## config.mk

```make
export PLATFORM = ihp-sg13g2
export DESIGN_NAME = prio_enc_hex
export DESIGN_NICKNAME = d
export VERILOG_FILES = /design/src/rtl/prio_enc_pkg.sv /design/src/rtl/seg7_dec.sv /design/src/rtl/prio_enc_hex.sv
export SDC_FILE = /design/constraint.sdc
export NUM_CORES = 1
export LEC_CHECK = 0
export BUFFER_PORTS_ARGS = -buffer_cell sg13g2_buf_4
export CORE_MARGIN = 24
export CORE_UTILIZATION = 30
export CTS_CLUSTER_SIZE = 4
export DETAILED_ROUTE_END_ITERATION = 10
export GPL_TIMING_DRIVEN = 0
export PLACE_DENSITY = 0.46
export SYNTH_ARGS = -nofsm -noshare
export SYNTH_HDL_FRONTEND = slang
export SYNTH_HIERARCHICAL = 1
export SYNTH_SLANG_ARGS = --single-unit
```

## constraint.sdc

```tcl
create_clock -name clk -period 1.8 [get_ports clk]
set_input_delay 0.09 -clock clk [delete_from_list [all_inputs] [get_ports clk]]
set_output_delay 0.09 -clock clk [all_outputs]
set_load 0.02 [all_outputs]
```

## src/rtl/prio_enc_pkg.sv

```systemverilog
// Shared constants for the priority encoder / hex display slice:
// active-low 7-segment codes (gfedcba) and a constant-foldable clog2.
package prio_enc_pkg;

    localparam logic [6:0] SEG_BLANK = 7'h7F;
    localparam logic [6:0] SEG_0     = 7'h40;
    localparam logic [6:0] SEG_1     = 7'h79;
    localparam logic [6:0] SEG_2     = 7'h24;
    localparam logic [6:0] SEG_3     = 7'h30;
    localparam logic [6:0] SEG_4     = 7'h19;
    localparam logic [6:0] SEG_5     = 7'h12;
    localparam logic [6:0] SEG_6     = 7'h02;
    localparam logic [6:0] SEG_7     = 7'h78;
    localparam logic [6:0] SEG_8     = 7'h00;
    localparam logic [6:0] SEG_9     = 7'h10;
    localparam logic [6:0] SEG_A     = 7'h08;
    localparam logic [6:0] SEG_B     = 7'h03;
    localparam logic [6:0] SEG_C     = 7'h46;
    localparam logic [6:0] SEG_D     = 7'h21;
    localparam logic [6:0] SEG_E     = 7'h06;
    localparam logic [6:0] SEG_F     = 7'h0E;

    // Ceiling log2, never below 1 so a 2-input encoder still has a 1-bit index.
    function automatic int unsigned clog2(input int unsigned v);
        int unsigned r;
        r = 0;
        for (int unsigned i = 0; i < 32; i++) begin
            if ((64'd1 << i) < 64'(v)) r = i + 1;
        end
        return (r < 1) ? 1 : r;
    endfunction

endpackage

```

## src/rtl/seg7_dec.sv

```systemverilog
// Combinational 4-bit to active-low 7-segment decoder (gfedcba).
module seg7_dec
    import prio_enc_pkg::*;
(
    input  logic [3:0] nib,
    output logic [6:0] seg
);

    // Nibble to segment lookup.
    always_comb begin
        seg = SEG_BLANK;
        case (nib)
            4'h0: seg = SEG_0;
            4'h1: seg = SEG_1;
            4'h2: seg = SEG_2;
            4'h3: seg = SEG_3;
            4'h4: seg = SEG_4;
            4'h5: seg = SEG_5;
            4'h6: seg = SEG_6;
            4'h7: seg = SEG_7;
            4'h8: seg = SEG_8;
            4'h9: seg = SEG_9;
            4'hA: seg = SEG_A;
            4'hB: seg = SEG_B;
            4'hC: seg = SEG_C;
            4'hD: seg = SEG_D;
            4'hE: seg = SEG_E;
            4'hF: seg = SEG_F;
            default: seg = SEG_BLANK;
        endcase
    end

endmodule

```

## src/rtl/prio_enc_hex.sv

```systemverilog
// Two-stage priority encoder with registered hex display, change pulse
// and request-event counter. Define PRIO_ENC_HEX_LZB_EN to blank leading
// zero digits above the most significant nonzero nibble of y.
module prio_enc_hex
    import prio_enc_pkg::*;
#(
    parameter int unsigned N         = 16,
    parameter bit          MSB_FIRST = 1'b1,
    localparam int unsigned W        = clog2(N),
    localparam int unsigned D        = (W + 3) / 4
) (
    input  logic           clk,
    input  logic           rst_n,
    input  logic [N-1:0]   x,
    input  logic           en,
    input  logic           hold,
    output logic [W-1:0]   y,
    output logic           stat,
    output logic           chg,
    output logic [7:0]     evcnt,
    output logic [7*D-1:0] hex
);

    logic [N-1:0]   xs;
    logic [W-1:0]   y_nxt;
    logic           stat_nxt;
    logic [4*D-1:0] y_pad;
    logic [7*D-1:0] seg_raw;
    logic [7*D-1:0] hex_nxt;
    logic [D-1:0]   show;
`ifdef PRIO_ENC_HEX_LZB_EN
    logic [D-1:0]   nz_above;
`endif

    // Stage 1: sample requests; hold freezes, otherwise en gates to zero.
    always_ff @(posedge clk or negedge rst_n) begin
        if (!rst_n)    xs <= '0;
        else if (hold) xs <= xs;
        else if (en)   xs <= x;
        else           xs <= '0;
    end

    // Priority encode of the sampled vector; later hits in the scan win.
    always_comb begin
        y_nxt    = '0;
        stat_nxt = |xs;
        for (int unsigned i = 0; i < N; i++) begin
            if (MSB_FIRST) begin
                if (xs[i]) y_nxt = W'(i);
            end else begin
                if (xs[N-1-i]) y_nxt = W'(N - 1 - i);
            end
        end
        y_pad           = '0;
        y_pad[W-1:0]    = y_nxt;
    end

    for (genvar k = 0; k < D; k++) begin : g_dig
        seg7_dec u_dec (
            .nib (y_pad[4*k +: 4]),
            .seg (seg_raw[7*k +: 7])
        );
    end

    // Per-digit visibility: everything blank when idle.
    always_comb begin
        show    = {D{stat_nxt}};
        hex_nxt = '0;
`ifdef PRIO_ENC_HEX_LZB_EN
        // nz_above[k]: some nibble at position k or higher is nonzero.
        nz_above        = '0;
        nz_above[D-1]   = |y_pad[4*D-1 -: 4];
        for (int unsigned j = 1; j < D; j++) begin
            nz_above[D-1-j] = nz_above[D-j] | (|y_pad[4*(D-1-j) +: 4]);
        end
        for (int unsigned k = 1; k < D; k++) begin
            show[k] = stat_nxt & nz_above[k];
        end
`endif
        for (int unsigned k = 0; k < D; k++) begin
            hex_nxt[7*k +: 7] = show[k] ? seg_raw[7*k +: 7] : SEG_BLANK;
        end
    end

    // Stage 2: register encode result, flag changes, count idle->active edges.
    always_ff @(posedge clk or negedge rst_n) begin
        if (!rst_n) begin
            y     <= '0;
            stat  <= 1'b0;
            chg   <= 1'b0;
            evcnt <= '0;
            hex   <= {D{SEG_BLANK}};
        end else begin
            y     <= y_nxt;
            stat  <= stat_nxt;
            hex   <= hex_nxt;
            chg   <= ({stat_nxt, y_nxt} != {stat, y});
            evcnt <= evcnt + 8'(stat_nxt & ~stat);
        end
    end

endmodule

```

* Word-level counts from Yosys, hierarchy flattened
Memories as Yosys holds them, arrays and structs flattened.
Index checks and enable logic that the tools add are counted.
** Storage, ports and cells
- Input bits :: 20
- Logic and storage cells :: 29
- Memories kept :: 1
- Bits in read-only memories :: 112
- Output and inout port bits :: 21
- Register bits :: 37
** Operators by class
- Equality and inequality tests :: 1
- Bitwise operators :: 2
- Add/subtract/negate cells :: 1
- Mux-type cells :: 17
- Reduce and logical (&&, ||, !) cells :: 1
** Memory list
- (name not given) :: depth 16, bits a word 7, read ports 1, clocked after memory_dff 0, write ports 0, RTL line seg7_dec.sv:12 : case (nib)
** Operators with widths (count)
- 4-bit 2-to-1 mux :: 14
- 16-bit 2-to-1 mux :: 1
- 16-bit OR reduction :: 1
- 8-bit adder :: 1
- 1-bit by 8-bit AND with 8-bit output :: 1
- 1-bit inverter with 8-bit output :: 1
- 7-bit 2-to-1 mux :: 1
- 5-bit inequality test :: 1
- 1-bit 2-to-1 mux :: 1

* Depth between registers and ports, before layout
Gate-level depths: netlist (run 1).
An unclocked memory read counts as a cell.
- Word-level depth :: 17
- Depth in mapped cells :: 9
- Depth with buffers taken out :: 9

* Cells and area by module
Netlist (run 1), hierarchy kept.
** Modules (own cells, without submodules)
- prio_enc_hex :: area each 3071.7 um2, instances 1, sequential area each 1812.6 um2, cells each 175
- seg7_dec :: area each 357.4 um2, instances 1, sequential area each 0.0 um2, cells each 34

* Worst setup path after synthesis (run 1)
Ideal clock, no wire load.
- Path kind :: reg-to-reg
- Start :: register xs[5]
- End :: register hex[3]
- Slack :: 566 ps
- Setup time :: 117 ps
- Period minus slack after synthesis :: 1234 ps
- Stages on the path, launching flop included :: 9
- Data required time :: 1683 ps
- Arrival time :: 1117 ps
- Path buffers :: 0
- Path through :: dfrbpq_1 -> nor2_1 -> a221oi_1 -> o21ai_1 -> o21ai_1 -> a21o_1 -> inv_1 -> mux4_1 -> nor2_1
** On the way
- Word-level cells in the longest chain between the ends :: 13
- Elaborated cells on any way between the ends :: 14
- Classes of those cells :: mux (12); reduce/logical (1); memory (1)
** Ends and longest elaborated chain
- start: declaration :: RTL line prio_enc_hex.sv:24 : logic [N-1:0] xs;
- start signal: assignment :: RTL line prio_enc_hex.sv:38 : else if (hold) xs <= xs;
- 4-bit 2-to-1 mux (11 in a row) :: RTL line prio_enc_hex.sv:49 : if (xs[i]) y_nxt = W'(i);
- named net y_nxt[0] :: RTL line prio_enc_hex.sv:25 : logic [W-1:0] y_nxt;
- memory read 16 x 7 bit
- named net seg_raw[3] :: RTL line prio_enc_hex.sv:28 : logic [7*D-1:0] seg_raw;
- 7-bit 2-to-1 mux :: RTL line prio_enc_hex.sv:81 : hex_nxt[7*k +: 7] = show[k] ? seg_raw[7*k +: 7] : SEG_BLANK;
- end signal: assignment :: RTL line prio_enc_hex.sv:92 : hex <= {D{SEG_BLANK}};
- end signal: assignment :: RTL line prio_enc_hex.sv:96 : hex <= hex_nxt;
- end: declaration :: RTL line prio_enc_hex.sv:21 : output logic [7*D-1:0] hex
The timed path passes the listed nets, and every way through them passes these cells.
A chain may end at the register's enable or synchronous reset.

* Worst setup path in the final report (run 1)
Ends and elaborated chain as after synthesis.

==> flow_metrics.env, run 1 <==
export IMPL_synth_ff_type="dfrbpq_1"
export IMPL_row_count=27
export IMPL_pwr_density_cell_nw_per_um2=501
export IMPL_worstHoldPathType="primary input to register"
export IMPL_place_ws_ns=0.256
export IMPL_dr_pass1_iters=4
export IMPL_slew_viol_final=0
export IMPL_worstSetupStartpointType="register"
export IMPL_status="completed"
export IMPL_yosys_warnings=4
export IMPL_synth_area_sq_um=3430
export IMPL_metal3_wirelength_mm=3.23
export IMPL_portBuffers=39
export IMPL_cp_required_ns=1.90
export IMPL_ys_seq_area_frac=0.529
export IMPL_pin_count=41
export IMPL_cts_sinks=37
export IMPL_power_leakage_nw=437
export IMPL_remaining_drc_errors=0
export IMPL_crit_buf_inv=2
export IMPL_ir_drop_mv=4.55
export IMPL_vias=1522
export IMPL_whs_endpoint="xs[14]$_DFFE_PN0N_"
export IMPL_hold_viol=0
export IMPL_grt_pass1_wl_mm=10.6
export IMPL_synth_top_area_cell="dfrbpq_1"
export IMPL_synth_most_common_cell="nand2_1"
export IMPL_worstMarginPinSlew_ns=0.244
export IMPL_ys_types=29
export IMPL_end_kind="register"
export IMPL_die_y_um=155
export IMPL_fin_crit_ns=1.55
export IMPL_worst_path_largest_cell_delay_ns=0.24
export IMPL_clkTransAtPathRegs_ns=0.04
export IMPL_finalSetupTns_ns=0
export IMPL_seqCellArea_sq_um=1810
export IMPL_synth_cells=209
export IMPL_crit_start="xs[5]$_DFFE_PN0N_"
export IMPL_fin_cells=274
export IMPL_antenna_found_initial=0
export IMPL_gr_total_overflow=0
export IMPL_multiInputGateArea_sq_um=1410
export IMPL_syn_nets=229
export IMPL_setup_ws_ns=0.251
export IMPL_metal4_length_um=61
export IMPL_antenna_cells=0
export IMPL_max_freq_ghz=0.646
export IMPL_rrSetupSlack_ns=0.25
export IMPL_cts_buffer_depth=2
export IMPL_drt_total_wl_mm=6.70
export IMPL_drv_fanout=0
export IMPL_yosys_top_cells_count="40 x nand2_1, 37 x dfrbpq_1, 30 x o21ai_1"
export IMPL_nWellTaps=0
export IMPL_reg2reg_from="xs[5]$_DFFE_PN0N_"
export IMPL_avgRoutedWirePerCell_um=24.4
export IMPL_fillCellCount=710
export IMPL_setup_viol=0
export IMPL_hpwl_mm=5.32
export IMPL_ant_nets=0
export IMPL_hold_path_startpoint="x[14]"
export IMPL_metal2_length_mm=3.39
export IMPL_initial_core_util=0.315
export IMPL_cp_cell_sequence="nor2_1 > a221oi_1 > o21ai_1 > o21ai_1 > a21o_1 > buf_1 > inv_1 > mux4_1 > nor2_1"
export IMPL_coreArea_sq_um=10900
export IMPL_grt_setup_unrepaired="no"
export IMPL_cts_inserted_buffers=9
export IMPL_ys_ff_latch=37
export IMPL_postCtsHoldBufs=0
export IMPL_max_cap_violations=0
export IMPL_critical_path_class="register to register"
export IMPL_clock_latency_ns=0.22
export IMPL_critPathMaxFanout=8
export IMPL_grt_pass1_vias=1684
export IMPL_cts_tree="built"
export IMPL_cts_resized=0
export IMPL_dp_cells=262
export IMPL_clock_skew_ns=0.00700
export IMPL_slew_limit_headroom=0.903
export IMPL_period_share=0.861
export IMPL_crit_slowest_cell="dfrbpq_1"
export IMPL_drive_gt1_frac=0.208
export IMPL_reg2reg_depth=9
export IMPL_root_buffer="buf_4"
export IMPL_grt_total_usage=0.0407
export IMPL_ys_top_cells_by_area="dfrbpq_1 53%, nand2_1 8.5%, o21ai_1 7.9%"
export IMPL_reg2reg_to="hex[3]$_DFF_PN1_"
export IMPL_routed_via_density=5.55
export IMPL_path_delay_family="compound AO/OA/AOI/OAI gates"
export IMPL_nets=293
export IMPL_avgSynthCellArea_sq_um=16.4
export IMPL_hold_depth=3
export IMPL_die_area_sq_um=24000
export IMPL_synth_top_area_frac=0.529
export IMPL_drtIter0Drc=82
export IMPL_arrival_ns=1.65
export IMPL_htree_levels=3
export IMPL_grt_max_degree=9
export IMPL_area_growth_pct=23.8
export IMPL_gp_congestion=0.497
export IMPL_die_w_um=155
export IMPL_postCtsSetupBuffers=0
## registers in the layout, indices dropped and copies added, names as in the netlist
signal	count
xs	16
evcnt	8
hex	7
y	4
chg	1
stat	1
## how the worst max path moves through the flow
stage	to	slack (ns)	cells after the start
2_1_floorplan	hex[3]$_DFF_PN1_	0.57	8
3_3_place_gp	hex[3]$_DFF_PN1_	0.31	8
3_5_place_dp	hex[3]$_DFF_PN1_	0.26	9
4_1_cts	hex[3]$_DFF_PN1_	0.24	9
5_1_grt	hex[0]$_DFF_PN1_	0.05	10
6_report	hex[3]$_DFF_PN1_	0.25	9
## stage by stage
step	power, mW	area, sq um	hold slack (ns)	utilization
floorplan	1.56	3430	0.187	-
global placement	1.76	4000	0.265	0.367
detailed placement	1.77	4100	0.262	0.377
CTS	2.16	4240	0.0178	0.390
global route	2.24	4240	0.00815	0.390
finish	2.13	4240	0.0292	0.390
## cell type report
cell class / instances / area share
clock buffers: 9 / 0.0308
multi-input cells: 147 / 0.333
clock inverters: 3 / 0.00385
repair buffers: 53 / 0.157
inverters: 16 / 0.0205
flip-flops and latches: 37 / 0.427
plain buffers: 9 / 0.0274
## report_power, final
part | switching [mW] | internal (mW)
Sequential | 0.0564 | 1.24
Combinational | 0.218 | 0.230
Clock | 0.190 | 0.188
Total | 0.464 | 1.66
## metal layers
layer | track usage | part of all wire | vias to the layer above
Metal5 | 0 | 0.0021 | -
Metal4 | 0 | 0.0091 | 2
Metal3 | 0.0689 | 0.48 | 17
Metal2 | 0.0966 | 0.51 | 640
Metal1 | - | - | 863
## cells by family after synthesis
family,Yosys count,share of synthesized area
xor+xnor,11,0.0466
buf+inv,25,0.0593
simple gates,93,0.236
compound gates,42,0.118
mux,1,0.0111
flops,37,0.529
## layout by cell type, fill, tap and decap left out, types with 4 or more instances in the layout
cell,instances
a21oi_1,5
buf_1,19
buf_4,48
dfrbpq_1,37
inv_1,19
nand2_1,40
nand2b_1,4
nand3_1,4
nor2_1,18
nor2b_1,6
o21ai_1,30
or2_1,5
xnor2_1,9
## worst reg2reg max path, stage delays in order, from the launching register on
cell	delay [ns]
dfrbpq_1	0.24
nor2_1	0.06
a221oi_1	0.20
o21ai_1	0.15
o21ai_1	0.11
a21o_1	0.14
buf_1	0.16
inv_1	0.12
mux4_1	0.22
nor2_1	0.03
(Power assumes the default switching activity.)
==> run 2: changes to the inputs <==
ABC_AREA = 1   (was default)
==> run 2 against run 1 <==
Compared with the run above:
- worst setup slack got worse by 0.013 ns
- first-iteration DRC count is 23% lower
- cell count decreased by 1.1%
- global-route usage hardly changed
- die area fell by 3.6%
- clock skew fell by 0.0017 ns
- largest power group unchanged
- synthesized cell count fell by 1.4%
- critical path depth increased by 11
- sequential cell count unchanged
- via count fell by 4.9%
- register-to-register slack hardly changed
- utilization grew 0.97 points
==> flow_metrics.env, run 2 <==
export IMPL_cp_required_ns=1.90
export IMPL_area_growth_pct=25.3
export IMPL_grt_pass1_vias=1595
export IMPL_clock_latency_ns=0.22
export IMPL_drt_total_wl_mm=6.34
export IMPL_postCtsSetupBuffers=0
export IMPL_layout_commonest_cell="buf_4"
export IMPL_top_usage_layer="Metal2"
export IMPL_largest_reg_flops=16
export IMPL_reg_top3="xs (16), evcnt (8), hex (7)"
export IMPL_hold_viol=0
export IMPL_grt_setup_unrepaired="no"
export IMPL_path_common_cell="nand2_1"
export IMPL_drive_gt1_frac=0.266
export IMPL_antenna_cells=0
export IMPL_worst_path_largest_cell_delay_ns=0.20
export IMPL_antenna_found_initial=0
export IMPL_synth_top_area_frac=0.557
export IMPL_cp_cell_sequence="inv_1 > nand2_1 > nand2_1 > nand2_1 > nand2_1 > nand2_1 > nand2_1 > nand2_1 > nand2_1 > nand2_1 > nand2_1 > nand2_1 > nand2_1 > nand2_1 > nand2_1 > inv_1 > nand2_1 > nand2_2 > nand2_1 > nor2_1"
export IMPL_yosys_top_cells_count="37 x dfrbpq_1, 30 x inv_1, 29 x nand2_1"
export IMPL_final_cell_mix="49 x buf_4, 37 x dfrbpq_1, 33 x inv_1"
export IMPL_coreArea_sq_um=10200
export IMPL_critical_path_class="register to register"
export IMPL_grt_max_degree=9
export IMPL_root_buffer="buf_4"
export IMPL_ys_seq_area_frac=0.557
export IMPL_max_cap_violations=0
export IMPL_power_leakage_nw=400
export IMPL_path_delay_family="simple AND/OR/NAND/NOR gates"
export IMPL_avgSynthCellArea_sq_um=15.8
export IMPL_ys_top_cells_by_area="dfrbpq_1 56%, nand3_1 7.8%, nand2_1 6.5%"
export IMPL_dp_cells=259
export IMPL_yosys_warnings=4
export IMPL_p_seq_frac=0.608
export IMPL_p_sw_frac=0.223
export IMPL_combPwrFrac=0.211
export IMPL_avgRoutedWirePerCell_um=23.4
export IMPL_synth_area_sq_um=3250
export IMPL_pin_count=41
export IMPL_grt_pass1_wl_mm=10.2
export IMPL_pwr_density_cell_nw_per_um2=521
export IMPL_remaining_drc_errors=0
export IMPL_nets=290
export IMPL_cts_sinks=37
export IMPL_top_register="xs"
export IMPL_worstMarginPinSlew_ns=0.243
export IMPL_cts_buffer_depth=2
export IMPL_critPathMaxFanout=7
export IMPL_max_freq_ghz=0.640
export IMPL_cts_tree="built"
export IMPL_row_count=26
export IMPL_portBuffers=40
export IMPL_setup_viol=0
export IMPL_ys_ff_latch=37
export IMPL_fin_crit_ns=1.56
export IMPL_drtIter0Drc=63
export IMPL_period_share=0.868
export IMPL_rrSetupSlack_ns=0.24
export IMPL_clock_skew_ns=0.00529
export IMPL_postCtsHoldBufs=0
export IMPL_die_area_sq_um=23100
export IMPL_initial_core_util=0.319
export IMPL_fin_util=0.400
export IMPL_synth_cells=206
export IMPL_die_w_um=152
export IMPL_vias=1447
export IMPL_end_kind="register"
export IMPL_crit_buf_inv=2
export IMPL_cts_inserted_buffers=9
export IMPL_metal2_usage=0.0965
export IMPL_synth_ff_type="dfrbpq_1"
export IMPL_htree_levels=3
export IMPL_die_y_um=152
export IMPL_ant_nets=0
export IMPL_grt_use_metal4=0
export IMPL_ys_types=22
export IMPL_drv_fanout=0
export IMPL_gp_congestion=0.488
export IMPL_worstSetupStartpointType="register"
export IMPL_slew_limit_headroom=0.903
export IMPL_dr_pass1_iters=5
export IMPL_crit_slowest_cell="nand2_1"
export IMPL_grt_total_usage=0.0408
export IMPL_hpwl_mm=5.01
export IMPL_hold_ws_ns=0.0314
export IMPL_cts_resized=0
export IMPL_routed_via_density=5.34
export IMPL_arrival_ns=1.66
export IMPL_net_switching_power_uw=474
export IMPL_syn_nets=226
export IMPL_synth_most_common_cell="dfrbpq_1"
export IMPL_grt_metal3_usage=0.0696
export IMPL_clkTransAtPathRegs_ns=0.04
export IMPL_finalSetupTns_ns=0
export IMPL_nWellTaps=0
export IMPL_gr_total_overflow=0
export IMPL_slew_viol_final=0
export IMPL_fin_cells=271
export IMPL_status="completed"
export IMPL_ir_drop_mv=7.80
export IMPL_synth_top_area_cell="dfrbpq_1"
export IMPL_pwr_share_clk=0.180
export IMPL_worstHoldPathType="primary input to register"
export IMPL_p_int_mw=1.65
run 2: changes by cell type after synthesis, sizes merged, moves of 5 or more:
cell / before / now
or2: 5 / 0
buf: 9 / 4
nand3: 4 / 28
inv: 16 / 35
o21ai: 30 / 20
xnor2: 9 / 4
run 2: per-stage QoR:
step	setup WS (ns)	area, sq um	total power [mW]
6_report	0.237	4080	2.12
5_1_grt	0.00330	4080	2.24
4_1_cts	0.211	4080	2.15
3_5_place_dp	0.242	3930	1.76
3_3_place_gp	0.225	3830	1.75
2_1_floorplan	0.511	3250	1.55
run 2: tightest hold or removal path: cells and delay by family:
| kind | cells | cell delay (ns) |
|---|---|---|
| AND/OR/NAND/NOR | 1 | 0.04 |
| AO/OA/AOI/OAI | 1 | 0.04 |
| buffers and inverters | 1 | 0.06 |
run 2: final cells by class:
type | count | area (sq um)
sequential | 37 | 1810
clock buffer | 9 | 131
buffer | 4 | 29.0
timing repair buffer | 53 | 675
fill | 661 | 6110
inverter | 35 | 203
multi-input combinational | 130 | 1210
clock inverter | 3 | 16.3
run 2: path summary, 6_finish.rpt:
| check | from | to | cells after the start |
|---|---|---|---|
| max | xs[2]$_DFFE_PN0N_ | hex[3]$_DFF_PN1_ | 20 |
| min | x[3] | xs[3]$_DFFE_PN0N_ | 3 |
| max reg2reg | xs[2]$_DFFE_PN0N_ | hex[3]$_DFF_PN1_ | 20 |
| min reg2reg | evcnt[7]$_DFF_PN0_ | evcnt[7]$_DFF_PN0_ | 1 |
| max in group asynchronous | rst_n | hex[3]$_DFF_PN1_ | 3 |
| min in group asynchronous | rst_n | hex[6]$_DFF_PN1_ | 1 |
run 2: power groups by stage:
| stage | clock, mW | combinational (mW) | sequential [mW] |
|---|---|---|---|
| 2_1_floorplan | 0 | 0.224 | 1.33 |
| 3_3_place_gp | 0 | 0.447 | 1.30 |
| 3_5_place_dp | 0 | 0.457 | 1.30 |
| 4_1_cts | 0.399 | 0.459 | 1.29 |
| 5_1_grt | 0.438 | 0.500 | 1.30 |
| 6_report | 0.383 | 0.449 | 1.29 |
run 2: logic make-up (layout without fill, tap and decap cells):
group,count (synthesis),after routing,synth area share
and+or+nand+nor,95,95,0.259
buffers and inverters,39,104,0.0714
DFF,37,37,0.557
AOI/OAI and AO/OA,27,27,0.0764
xor gates and xnor gates,8,8,0.0357
run 2: metal layers:
| layer | part of all wire | wire length [um] |
|---|---|---|
| Metal5 | 0 | 0 |
| Metal3 | 0.49 | 3130 |
| Metal4 | 0.0044 | 28 |
| Metal2 | 0.50 | 3190 |
==> run 3: changes to the inputs <==
REMOVE_ABC_BUFFERS = 1   (was default)
==> run 3 against run 2 <==
Compared with the run above:
- combinational power hardly changed
- clock power is 1% lower
- non-clock buffer count is 1 lower
- die area stayed put
- fmax is 0.10% higher
- critical endpoint unchanged
- global-route usage is 0.15 points lower
- critical path type unchanged
- routed wire length is 2.8% lower
- sequential cell count stayed put
- total power is 0.37% lower
==> flow_metrics.env, run 3 (synthesis gave the netlist of run 2 again) <==
export IMPL_antenna_cells=0
export IMPL_slew_limit_headroom=0.902
export IMPL_worstMarginPinSlew_ns=0.245
export IMPL_finalSetupTns_ns=0
export IMPL_ir_drop_mv=4.17
export IMPL_cts_inserted_buffers=9
export IMPL_clkTransAtPathRegs_ns=0.04
export IMPL_cts_tree="built"
export IMPL_nWellTaps=0
export IMPL_pwr_density_cell_nw_per_um2=520
export IMPL_cp_required_ns=1.90
export IMPL_critPathMaxFanout=7
export IMPL_final_cell_mix="49 x buf_4, 37 x dfrbpq_1, 33 x inv_1"
export IMPL_largest_reg_flops=16
export IMPL_drtIter0Drc=77
export IMPL_worstSetupStartpointType="register"
export IMPL_slew_viol_final=0
export IMPL_reg_top3="xs (16), evcnt (8), hex (7)"
export IMPL_die_area_sq_um=23100
export IMPL_area_growth_pct=25.0
export IMPL_hpwl_mm=4.90
export IMPL_clock_skew_ns=0.00392
export IMPL_status="completed"
export IMPL_cts_buffer_depth=2
export IMPL_vias=1393
export IMPL_max_freq_ghz=0.641
export IMPL_antenna_found_initial=0
export IMPL_initial_core_util=0.319
export IMPL_row_count=26
export IMPL_max_cap_violations=0
export IMPL_layout_commonest_cell="buf_4"
export IMPL_root_buffer="buf_4"
export IMPL_dp_cells=258
export IMPL_grt_pass1_wl_mm=10.0
export IMPL_drv_fanout=0
export IMPL_hold_viol=0
export IMPL_period_share=0.867
export IMPL_die_y_um=152
export IMPL_clock_latency_ns=0.22
export IMPL_final_cell_area_sq_um=4070
export IMPL_ant_nets=0
export IMPL_power_leakage_nw=398
export IMPL_drive_gt1_frac=0.267
export IMPL_fin_crit_ns=1.56
export IMPL_dr_pass1_iters=4
export IMPL_routed_via_density=5.16
export IMPL_grt_max_degree=9
export IMPL_postCtsSetupBuffers=0
export IMPL_htree_levels=3
export IMPL_remaining_drc_errors=0
export IMPL_nets=289
export IMPL_end_kind="register"
export IMPL_coreArea_sq_um=10200
export IMPL_grt_total_usage=0.0394
export IMPL_top_register="xs"
export IMPL_grt_setup_unrepaired="no"
export IMPL_avgRoutedWirePerCell_um=22.8
export IMPL_setup_viol=0
export IMPL_fin_cells=270
export IMPL_pin_count=41
export IMPL_placed_cell_area_sq_um=3920
export IMPL_grt_pass1_vias=1604
export IMPL_gp_congestion=0.482
export IMPL_critical_path_class="register to register"
export IMPL_drt_total_wl_mm=6.17
export IMPL_arrival_ns=1.66
export IMPL_postCtsHoldBufs=0
export IMPL_cts_sinks=37
export IMPL_worstHoldPathType="primary input to register"
export IMPL_die_w_um=152
export IMPL_gr_total_overflow=0
export IMPL_portBuffers=40
export IMPL_cts_resized=0
==> run 3: final timing paths <==
path / slack [ns] / to / depth (start not counted) / start
min reg2reg: 0.28 / evcnt[7]$_DFF_PN0_ / 1 / evcnt[7]$_DFF_PN0_
max reg2reg: 0.24 / hex[3]$_DFF_PN1_ / 20 / xs[2]$_DFFE_PN0N_
max in group asynchronous: 1.20 / evcnt[1]$_DFF_PN0_ / 3 / rst_n
min in group asynchronous: 0.29 / xs[8]$_DFFE_PN0N_ / 2 / rst_n
max: 0.24 / hex[3]$_DFF_PN1_ / 20 / xs[2]$_DFFE_PN0N_
min: 0.03 / xs[14]$_DFFE_PN0N_ / 3 / x[14]
==> run 3: power breakdown <==
part | internal, mW | switching (mW) | total (mW)
Combinational | 0.209 | 0.236 | 0.446
Clock | 0.188 | 0.190 | 0.378
Sequential | 1.25 | 0.0404 | 1.29
==> run 3: worst max-delay path: stages (launching register included) <==
cell	delay, ns
dfrbpq_1	0.19
inv_1	0.04
nand2_1	0.03
nand2_1	0.05
nand2_1	0.04
nand2_1	0.05
nand2_1	0.04
nand2_1	0.05
nand2_1	0.04
nand2_1	0.05
nand2_1	0.04
nand2_1	0.05
nand2_1	0.04
nand2_1	0.05
nand2_1	0.05
nand2_1	0.20
inv_1	0.19
nand2_1	0.10
nand2_2	0.05
nand2_1	0.05
nor2_1	0.06
==> run 3: area by class of cell <==
type / instances / area (sq um)
repair buffers: 56 / 697
clock inverters: 3 / 16.3
flip-flops and latches: 37 / 1810
multi-input cells: 130 / 1210
inverters: 35 / 203
fillers: 674 / 6120
clock buffers: 9 / 131
==> run 3: per-layer routing <==
metal / up-vias / share of wire / track usage / routed length [um]
Metal5: - / 0 / 0 / 0
Metal4: 0 / 0.0055 / 0 / 34
Metal3: 9 / 0.49 / 0.0682 / 3030
Metal2: 575 / 0.50 / 0.0917 / 3100
Metal1: 809 / - / - / -
==> run 3: through the flow <==
| step | power [mW] | hold slack, ns | utilization | worst slack [ns] |
|---|---|---|---|---|
| 2_1_floorplan | 1.55 | 0.187 | - | 0.511 |
| 3_3_place_gp | 1.75 | 0.261 | 0.373 | 0.236 |
| 3_5_place_dp | 1.76 | 0.262 | 0.385 | 0.260 |
| 4_1_cts | 2.15 | 0.0218 | 0.399 | 0.218 |
| 5_1_grt | 2.24 | 0.00696 | 0.399 | 0.00423 |
| 6_report | 2.12 | 0.0329 | 0.399 | 0.239 |
